===== src/rtl/bsc_framer.sv =====
// Bit/sample counter framer: OVERSAMPLE samples per bit, FRAME_BITS bits per frame.
// Define BSC_FRAMER_ABORT_EN to honour the abort input; otherwise abort is ignored.
module bsc_framer #(
    parameter int unsigned OVERSAMPLE = 16,
    parameter int unsigned FRAME_BITS = 10,
    localparam int unsigned CNT_W = ($clog2(OVERSAMPLE) > 1) ? $clog2(OVERSAMPLE) : 1,
    localparam int unsigned BIT_W = ($clog2(FRAME_BITS) > 1) ? $clog2(FRAME_BITS) : 1
) (
    input  logic             clk,
    input  logic             rst,
    input  logic             en,
    input  logic             abort,
    output logic [CNT_W-1:0] sample_cnt,
    output logic [BIT_W-1:0] bit_cnt,
    output logic             sample_stb,
    output logic             bit_done,
    output logic             frame_done,
    output logic             busy
);

    typedef enum logic [0:0] {StIdle, StRun} state_e;

    state_e            state_q, state_d;
    logic [CNT_W-1:0]  sample_q, sample_d;
    logic [BIT_W-1:0]  bit_q, bit_d;
    logic              abort_hit;

`ifdef BSC_FRAMER_ABORT_EN
    assign abort_hit = abort;
`else
    // Port stays for a uniform interface but has no effect in this build.
    logic unused_abort;
    assign unused_abort = abort;
    assign abort_hit    = 1'b0;
`endif

    assign busy       = (state_q == StRun);
    assign sample_cnt = sample_q;
    assign bit_cnt    = bit_q;
    assign sample_stb = busy && (sample_q == CNT_W'(OVERSAMPLE / 2));
    assign bit_done   = busy && (sample_q == CNT_W'(OVERSAMPLE - 1));
    assign frame_done = bit_done && (bit_q == BIT_W'(FRAME_BITS - 1));

    always_comb begin
        state_d  = state_q;
        sample_d = sample_q;
        bit_d    = bit_q;
        unique case (state_q)
            StIdle: begin
                sample_d = '0;
                bit_d    = '0;
                if (en) begin
                    state_d = StRun;
                end
            end
            StRun: begin
                if (frame_done || abort_hit) begin
                    sample_d = '0;
                    bit_d    = '0;
                    // Zero-gap restart only when en is high and no abort overrides it.
                    if (abort_hit || !en) begin
                        state_d = StIdle;
                    end
                end else if (bit_done) begin
                    sample_d = '0;
                    bit_d    = bit_q + BIT_W'(1);
                end else begin
                    sample_d = sample_q + CNT_W'(1);
                end
            end
            default: begin
                state_d  = StIdle;
                sample_d = '0;
                bit_d    = '0;
            end
        endcase
    end

    always_ff @(posedge clk) begin
        if (rst) begin
            state_q  <= StIdle;
            sample_q <= '0;
            bit_q    <= '0;
        end else begin
            state_q  <= state_d;
            sample_q <= sample_d;
            bit_q    <= bit_d;
        end
    end

endmodule

===== config.mk =====
export PLATFORM = ihp-sg13g2
export DESIGN_NAME = bsc_framer
export DESIGN_NICKNAME = d
export VERILOG_FILES = /design/src/rtl/bsc_framer.sv
export SDC_FILE = /design/constraint.sdc
export NUM_CORES = 1
export LEC_CHECK = 0
export BUFFER_PORTS_ARGS = -buffer_cell sg13g2_buf_2
export CORE_AREA = 18 18 81 84
export DETAILED_ROUTE_END_ITERATION = 8
export DIE_AREA = 0 0 99 102
export GPL_TIMING_DRIVEN = 0
export PLACE_DENSITY = 0.39
export SYNTH_ARGS = -nofsm -noshare
export SYNTH_HDL_FRONTEND = slang
export SYNTH_SLANG_ARGS = --single-unit

===== constraint.sdc =====
create_clock -name clk -period 2.6 [get_ports clk]
set_clock_uncertainty 0.1 [all_clocks]
set_input_delay 0.26 -clock clk [delete_from_list [all_inputs] [get_ports clk]]
set_output_delay 0.26 -clock clk [all_outputs]
set_load 0.005 [all_outputs]

# Word-level counts from Yosys, hierarchy flattened

Index checks and enable logic that the tools add are counted.

Register bits: 9
Bits in latches: 0
Memory bits (writable): 0
Memory bits (read-only): 0
Memories kept: 0

$add $sub $neg: 2
Multiply operators: 0
Div/mod/pow operators: 0
$lt $le $gt $ge: 0
Equal/unequal tests: 4
Shift operators: 0
Multiplexer cells: 9
Bitwise gates (word level): 1
Reductions and logical operators: 3

Operators with widths:

| operator                                     | count |
|---|---|
| 2-to-1 mux 4 bit                             | 4 |
| one-hot mux 4 bit (2 select lines)           | 2 |
| equality test 4 bit (second input constant)  | 3 |
| adder 4 x 1 -> 4 bit (second input constant) | 2 |
| logical AND 1 bit                            | 3 |
| != test 3 bit (second input constant)        | 1 |
| 2-to-1 mux 1 bit                             | 2 |
| one-hot mux 1 bit (2 select lines)           | 1 |
| NOT 1 bit                                    | 1 |

# Depth between registers and ports, before layout

Gate-level depths: netlist of the first run.

Word-level depth: 5
Gate-level depth with buffers: 5
Gate-level depth less buffers: 4

# Least setup slack after synthesis of the first run

No wires, ideal clock.

Path kind: reg2out
Start point: register sample_q[0] (netlist: sample_cnt[0])
End point: output frame_done
Arrival: 0.736 ns
Required time: 2.240 ns
Path slack: 1.504 ns
Stages on the path, launching flop included: 5
Buffers on the path: 1
Path through: dfrbpq_1 > and4_1 > buf_4 > and2_1 > and4_1

Cells in the longest elaborated chain, start to end: 3

RTL lines:

| element                | line | text |
|---|---|---|
| start, declared        | 24   | `logic [CNT_W-1:0] sample_q, sample_d;` |
| start signal, assigned | 86   | `sample_q <= sample_d;` |
| equality test 4 bit    | 41   | `assign bit_done = busy && (sample_q == CNT_W'(OVERSAMPLE - 1));` |
| logical AND 1 bit      | 41   |  |
| net bit_done           | 16   | `output logic bit_done,` |
| logical AND 1 bit      | 42   | `assign frame_done = bit_done && (bit_q == BIT_W'(FRAME_BITS - 1));` |
| end, declared          | 17   | `output logic frame_done,` |

The timed path passes the listed nets, and every way through them passes these cells.

# Worst setup path after layout of the first run

Start point: register sample_q[0] (netlist: sample_cnt[0])
End point: output frame_done

Cells in the longest elaborated chain, start to end: 3

RTL lines:

| element             | line |
|---|---|
| equality test 4 bit | 41 |
| logical AND 1 bit   | 41 |
| logical AND 1 bit   | 42 |

No other way between the ends.

==> run summary, run 1 <==
Die Footprint: 0.0101 mm2
Status: finished clean
Fraction of layout instances using a drive strength above 1: 26.0%
Vias in the first global route: 362
Post-CTS Resized: 0
MaxCap Viol Count: 0
Tap cells: 0
CP dominant cell by count: and4_1
Starting Density: 20.5%
Multi-input gate area: 343 um2
Clock network latency to the later pin of the worst-skew pair: 0.16 ns
Share of the synthesized area in the top cell type: 53.6%
Port Buffers: 14
Final Total Pwr: 0.253 mW
First-pass GRT wire length: 2.54 mm
Final Setup Violations: 0
Main combinational cell family by area after synthesis: simple AND/OR/NAND/NOR gates
Seq/Total Area, Yosys: 53.6%
Leading area contributor after synthesis: dfrbpq_1
Mean post-synth cell area: 17.5 um2
Final Non-Filler Cells: 73
FF+latch area: 441 um2
Worst-path clk slew: 0.06 ns
DRC: 0
Final Slew Violations: 0
Top cells by count, synth: dfrbpq_1, nor2_1
Detailed Route Iter0 Violations: 21
Post-DP Area: 0.00101 mm2
Overflow after GRT: 0
Antenna Nets Post-Route: 0
Top cells by area, synth: dfrbpq_1, nor2_1, and4_1
Crit path kind: reg2out
Max-fanout violation count: 0
Minimum clock period: 1.42 ns
CP arrival: 1.06 ns
Maximum fanout along the worst path: 7
Synth warn: 1
Crit. End Element: output port
Fin area: 0.00104 mm2
Least-Margin Pin Slew: 0.259 ns
XOR/XNOR Fraction of Synth Area: 8.83%
Complex-gate fraction of the synthesized area: 5.52%
Multiplexer area fraction after synthesis: 2.21%
CTS Hold Bufs: 0
Filler instances: 303
Layout net count: 78
Die height: 102 um
Simple-Gate Fraction of Synth Area: 25.2%
Router iterations before antenna repair: 4
Post-Syn Instances: 47
Final period utilization: 54.5%
CTS buffer count: 3
PD cells: 244 mW/mm2
Ys flop type: dfrbpq_1
Hold Crit Class: in2reg
CTS sink count: 9
GP Congestion: 0.472
Area Overhead vs Synth: 26.5%
CTS tree: done
FP Rows: 17
Largest net degree at the start of global routing: 9
Largest stage delay, worst path: 0.27 ns
Initial antenna violation count: 0
WL final: 1.59 mm
Via count: 362
Overall Global Routing Usage: 2.45%
Width of the die: 99 um
Mapped Area: 822 um2
Count leader, synth: dfrbpq_1
Critical-path top delay cell: dfrbpq_1
Post-CTS Setup Inserts: 0
Static Leak: 184 nW
Slew margin rel.: 89.7%
# diodes: 0
Routed WL per cell: 21.8 um
H-tree levels: 1
Fin. Hold Viols: 0
Setup TNS: 0 ns
Setup crit start kind: register
I/O Pins: 16
Crit path required time: 2.24 ns
Unrepaired setup endpoints after global routing: no
Worst-path cell chain: and4_1, buf_4, and2_1, and4_1, buf_2
HPWL after DPL: 1.19 mm
Core region area: 0.00401 mm2
F_max: 705 MHz
CTS max path bufs: 2
Synth Register Bits: 9
Vias per inst: 4.96
VDD IR max: 1.31 mV
Post-Place Cells: 69
Clock Tree Root: buf_2
Synth cell types: 19
[metal layers]
layer	GRT usage (%)	routed length [um]	up-vias
Metal1	-	-	207
Metal2	5.08	727	150
Metal3	4.72	853	5
Metal4	0	8	0
Metal5	0	0	-
[cell usage in the layout (no fill, tap or decap)]
cell / netlist / routed
nor2b_1: 3 / 3
and2_1: 1 / 1
xnor2_1: 3 / 3
nand2_2: 1 / 1
buf_4: 1 / 1
nand3_1: 2 / 2
nand2_1: 1 / 1
nor4_1: 1 / 1
xor2_1: 2 / 2
a21oi_1: 3 / 3
mux2_1: 1 / 1
and4_1: 3 / 3
dfrbpq_1: 9 / 9
inv_1: 3 / 4
o21ai_1: 2 / 2
tiehi: 1 / 9
nand4_1: 1 / 1
nand2b_1: 2 / 2
nor2_1: 7 / 7
buf_2: 0 / 17
[critical path, delay by kind of cell, from the launching register on]
family / cells / cell delay (ns)
buffers and inverters: 2 / 0.19
flip-flops: 1 / 0.27
AND/OR/NAND/NOR: 3 / 0.44
[sequential cells by signal, summed over array words and instances, names as in the netlist]
register	cells
bit_cnt	4
sample_cnt	4
busy	1
[layout make-up]
| class | count | area share [%] |
|---|---|---|
| plain buffers | 1 | 1.40 |
| flip-flops and latches | 9 | 42.4 |
| multi-input cells | 33 | 33.0 |
| tie cells | 9 | 6.28 |
| clock inverters | 1 | 0.524 |
| clock buffers | 3 | 2.62 |
| inverters | 3 | 1.57 |
| repair buffers | 14 | 12.2 |
[stage by stage]
step           hold WS [ns]  utilization [%]  setup WS [ns]
2_1_floorplan         0.211                -           1.50
3_3_place_gp          0.231             25.1           1.37
3_5_place_dp          0.225             25.1           1.37
4_1_cts               0.111             25.9           1.16
5_1_grt               0.104             25.9           1.08
6_report              0.118             25.9           1.18
[worst paths after layout]
kind | startpoint | endpoint | slack [ns] | depth (start not counted)
max | sample_cnt[0] | frame_done | 1.18 | 5
min | rst | busy | 0.12 | 2
max reg2reg | sample_cnt[0] | bit_cnt[3] | 1.53 | 5
min reg2reg | bit_cnt[3] | bit_cnt[3] | 0.25 | 2
[where the power goes]
group	switching [mW]	internal [mW]
logic	0.00421	0.00309
registers	0.00199	0.188
clock network	0.0315	0.0241
[kinds of logic after synthesis]
logic type | count (synthesis)
AO/OA/AOI/OAI | 5
XOR/XNOR | 5
buffers and inverters | 4
flip-flops | 9
multiplexers | 1
other | 1
AND/OR/NAND/NOR | 22
No activity file was read; power rests on OpenSTA's default activity.
==> inputs of run 2 (changes only) <==
clock period = 1.4 ns   (was 2.6 ns; I/O delays follow)
==> run summary, run 2 (synthesis gave the netlist of run 1 again) <==
Tap cells: 0
DRC: 0
Hold Crit Class: in2reg
Overflow after GRT: 0
Int Power: 0.402 mW
Clock network latency to the later pin of the worst-skew pair: 0.16 ns
Worst-path clk slew: 0.06 ns
Filler instances: 303
Area Overhead vs Synth: 28.7%
Metal4 wire len: 8 um
Max-fanout violation count: 0
Worst setup margin: 0.118 ns
Setup crit start kind: register
Vias in the first global route: 362
Net Sw Frac: 14.8%
Status: finished clean
Post-CTS Setup Inserts: 0
Core region area: 0.00401 mm2
Fraction of layout instances using a drive strength above 1: 27.0%
CP arrival: 1.04 ns
Final Slew Violations: 0
Crit path kind: reg2out
FP Rows: 17
Sw power: 0.0701 mW
Clock power frac: 21.9%
FF+latch area: 443 um2
CTS buffer count: 3
CTS tree: done
WL Metal2: 733 um
Slew margin rel.: 89.7%
Fin. Hold Viols: 0
First-pass GRT wire length: 2.53 mm
Sequential Power Share: 74.9%
Final Util: 26.4%
F_max: 780 MHz
Die Footprint: 0.0101 mm2
Overall Global Routing Usage: 2.44%
Least-Margin Pin Slew: 0.258 ns
Antenna Nets Post-Route: 0
Starting Density: 20.5%
Vias per inst: 4.89
Routed WL per cell: 21.5 um
Static Leak: 183 nW
VDD IR max: 2.43 mV
DR top layer: Metal4
GP Congestion: 0.472
Die height: 102 um
Largest net degree at the start of global routing: 9
Layout net count: 79
I/O Pins: 16
Via count: 362
Width of the die: 99 um
Gate power share: 3.2%
WL final: 1.59 mm
Detailed Route Iter0 Violations: 16
Final Total Pwr: 0.472 mW
Multi-input gate area: 343 um2
Minimum clock period: 1.28 ns
Router iterations before antenna repair: 4
Crit. End Element: output port
Clock Tree Root: buf_2
Maximum fanout along the worst path: 6
Final Setup Violations: 0
Most common cell after layout, fill and taps aside: buf_2
Port Buffers: 14
MaxCap Viol Count: 0
Initial antenna violation count: 0
# diodes: 0
Setup TNS: 0 ns
Post-DP Area: 0.00101 mm2
PD cells: 447 mW/mm2
Routed wl Metal3: 847 um
Most frequent cells in the layout: buf_2, tiehi, dfrbpq_1
Final period utilization: 91.5%
DP Worst Slack: 0.294 ns
Unrepaired setup endpoints after global routing: no
CTS sink count: 9
CTS max path bufs: 2
Crit path required time: 1.16 ns
HPWL after DPL: 1.19 mm
Fin area: 0.00106 mm2
H-tree levels: 1
## run 2: per-stage QoR
stage | hold WS [ns] | instances
CTS | 0.0368 | 74
floorplan | 0.0959 | 55
global route | 0.0428 | 74
detailed placement | 0.170 | 69
finish | 0.0448 | 74
global placement | 0.168 | 69
## run 2: worst paths after layout
path	start	endpoint	slack, ns	cells past startpoint
max	sample_cnt[1]	frame_done	0.12	5
min	en	busy	0.04	3
max reg2reg	sample_cnt[1]	bit_cnt[3]	0.35	5
min reg2reg	sample_cnt[0]	sample_cnt[0]	0.21	1
## run 2: power groups by stage
stage          clock network [mW]  registers [mW]  logic [mW]
3_5_place_dp                    0           0.360      0.0138
3_3_place_gp                    0           0.359      0.0137
6_report                    0.103           0.354      0.0152
4_1_cts                     0.110           0.353      0.0155
5_1_grt                     0.125           0.353      0.0172
2_1_floorplan                   0           0.358     0.00695
## run 2: repair_timing
item	4_1_cts	5_1_grt
hold buffers	1	0
endpoints found under the setup margin	0	1
hold endpoints to repair	1	0
resized for setup	0	1
## run 2: area by class of cell
| class | instances | share of cell area (%) |
|---|---|---|
| tie cells | 9 | 6.17 |
| clock inverters | 1 | 0.515 |
| plain buffers | 1 | 1.37 |
| multi-input cells | 33 | 32.4 |
| repair buffers | 15 | 13.6 |
| flip-flops and latches | 9 | 41.9 |
| clock buffers | 3 | 2.57 |
| inverters | 3 | 1.54 |
## run 2: critical path, cell delays in order (launching register included)
cell and delay, ns:
dfrbpq_1 0.25, and4_1 0.18, buf_4 0.11, and2_1 0.11
and4_1 0.16, buf_2 0.08
## run 2: routing by layer
metal | track usage (%) | vias to the layer above
Metal1 | - | 209
Metal2 | 5.08 | 148
Metal3 | 4.68 | 5
Metal4 | 0 | 0
Metal5 | 0 | -
==> inputs of run 3 (changes only) <==
CELL_PAD_IN_SITES_DETAIL_PLACEMENT = 0   (was unset)
CELL_PAD_IN_SITES_GLOBAL_PLACEMENT = 1   (was unset)
PLACE_DENSITY = 0.47   (was 0.39)
==> run summary, run 3 (synthesis gave the netlist of run 1 again) <==
R2R Setup Slk: 0.35 ns
Largest net degree at the start of global routing: 9
Setup crit start kind: register
I/O Pins: 16
Most frequent cells in the layout: buf_2, tiehi, nor2_1, dfrbpq_1, inv_1
HPWL after DPL: 1.18 mm
CTS sink count: 9
CTS max path bufs: 2
WL final: 1.55 mm
Fin. Hold Viols: 0
Layout net count: 79
Routed WL per cell: 20.9 um
CP arrival: 1.04 ns
Global-route Metal2 utilization: 4.80%
Area Overhead vs Synth: 28.9%
Unrepaired setup endpoints after global routing: no
Die Footprint: 0.0101 mm2
Overall Global Routing Usage: 2.37%
Maximum fanout along the worst path: 6
Grt Metal4 use: 0%
Clock network latency to the later pin of the worst-skew pair: 0.16 ns
Tap cells: 0
Status: finished clean
Max-fanout violation count: 0
Die height: 102 um
H-tree levels: 1
GP Congestion: 0.491
VDD IR max: 6.89 mV
Width of the die: 99 um
MaxCap Viol Count: 0
Antenna Nets Post-Route: 0
Most common cell after layout, fill and taps aside: buf_2
Final period utilization: 91.3%
Core region area: 0.00401 mm2
Final Setup Violations: 0
First-pass GRT wire length: 2.38 mm
Crit. End Element: output port
Worst-path clk slew: 0.06 ns
Starting Density: 20.5%
WHS: 0.0366 ns
Overflow after GRT: 0
Hold Crit Class: in2reg
FF+latch area: 445 um2
Vias per inst: 4.81
Final Slew Violations: 0
DRC: 0
Static Leak: 185 nW
Filler instances: 296
CTS tree: done
Initial antenna violation count: 0
Fraction of layout instances using a drive strength above 1: 28.4%
# diodes: 0
Port Buffers: 14
Least-Margin Pin Slew: 0.242 ns
Multi-input gate area: 343 um2
Via count: 356
Minimum clock period: 1.28 ns
CTS buffer count: 3
Crit path required time: 1.16 ns
Metal3 GRT Util: 4.65%
GRT busiest layer: Metal2
PD cells: 448 mW/mm2
Clock Tree Root: buf_2
Crit path kind: reg2out
Setup TNS: 0 ns
Detailed Route Iter0 Violations: 16
Slew margin rel.: 90.4%
F_max: 782 MHz
FP Rows: 17
Router iterations before antenna repair: 3
Post-CTS Setup Inserts: 0
Final Total Pwr: 0.475 mW
Vias in the first global route: 365
[run 3: cell count changes in the layout (fill, tap and decap cells not counted)]
cell      before  now
dfrbpq_1       8    7
dfrbpq_2       1    2
[run 3: path summary, 6_finish.rpt]
path | from | end | cells past startpoint
worst max-delay path | sample_cnt[1] | frame_done | 5
worst min register to register | sample_cnt[0] | sample_cnt[0] | 1
worst min-delay path | en | busy | 3
worst max register to register | sample_cnt[1] | bit_cnt[1] | 5
[run 3: where the power goes]
| part | switching [mW] | internal, mW |
|---|---|---|
| clock | 0.0615 | 0.0449 |
| combinational | 0.00769 | 0.00723 |
| sequential | 0.00368 | 0.350 |
| total | 0.0729 | 0.402 |
[run 3: final cells by class]
class | count | area share [%]
multi-input combinational | 33 | 32.4
clock buffer | 3 | 2.57
inverter | 3 | 1.54
sequential | 9 | 42.0
buffer | 1 | 1.37
timing repair buffer | 15 | 13.5
tie | 9 | 6.16
clock inverter | 1 | 0.514
[run 3: worst max-delay path: stages (launching register included)]
cell and delay, ns:
dfrbpq_1 0.25, and4_1 0.18, buf_4 0.11, and2_1 0.11, and4_1 0.16, buf_2 0.08
[run 3: stage by stage]
| stage | worst slack, ns | instance area, um2 | util, % | instances |
|---|---|---|---|---|
| floorplan | 0.423 | 880 | - | 55 |
| global placement | 0.286 | 1010 | 25.1 | 69 |
| detailed placement | 0.283 | 1010 | 25.1 | 69 |
| CTS | 0.0724 | 1060 | 26.3 | 74 |
| global route | 0.00821 | 1060 | 26.4 | 74 |
| finish | 0.121 | 1060 | 26.4 | 74 |
[run 3: per-layer routing]
metal / vias up / wire length [um]
Metal4: 0 / 4
Metal5: - / 0
Metal3: 4 / 852
Metal1: 208 / -
Metal2: 144 / 691
[run 3: repair_timing]
action                     4_1_cts  5_1_grt
hold buffers                     1        0
hold endpoints to repair         1        0
setup endpoints to repair        0        1
resized for setup                0        2
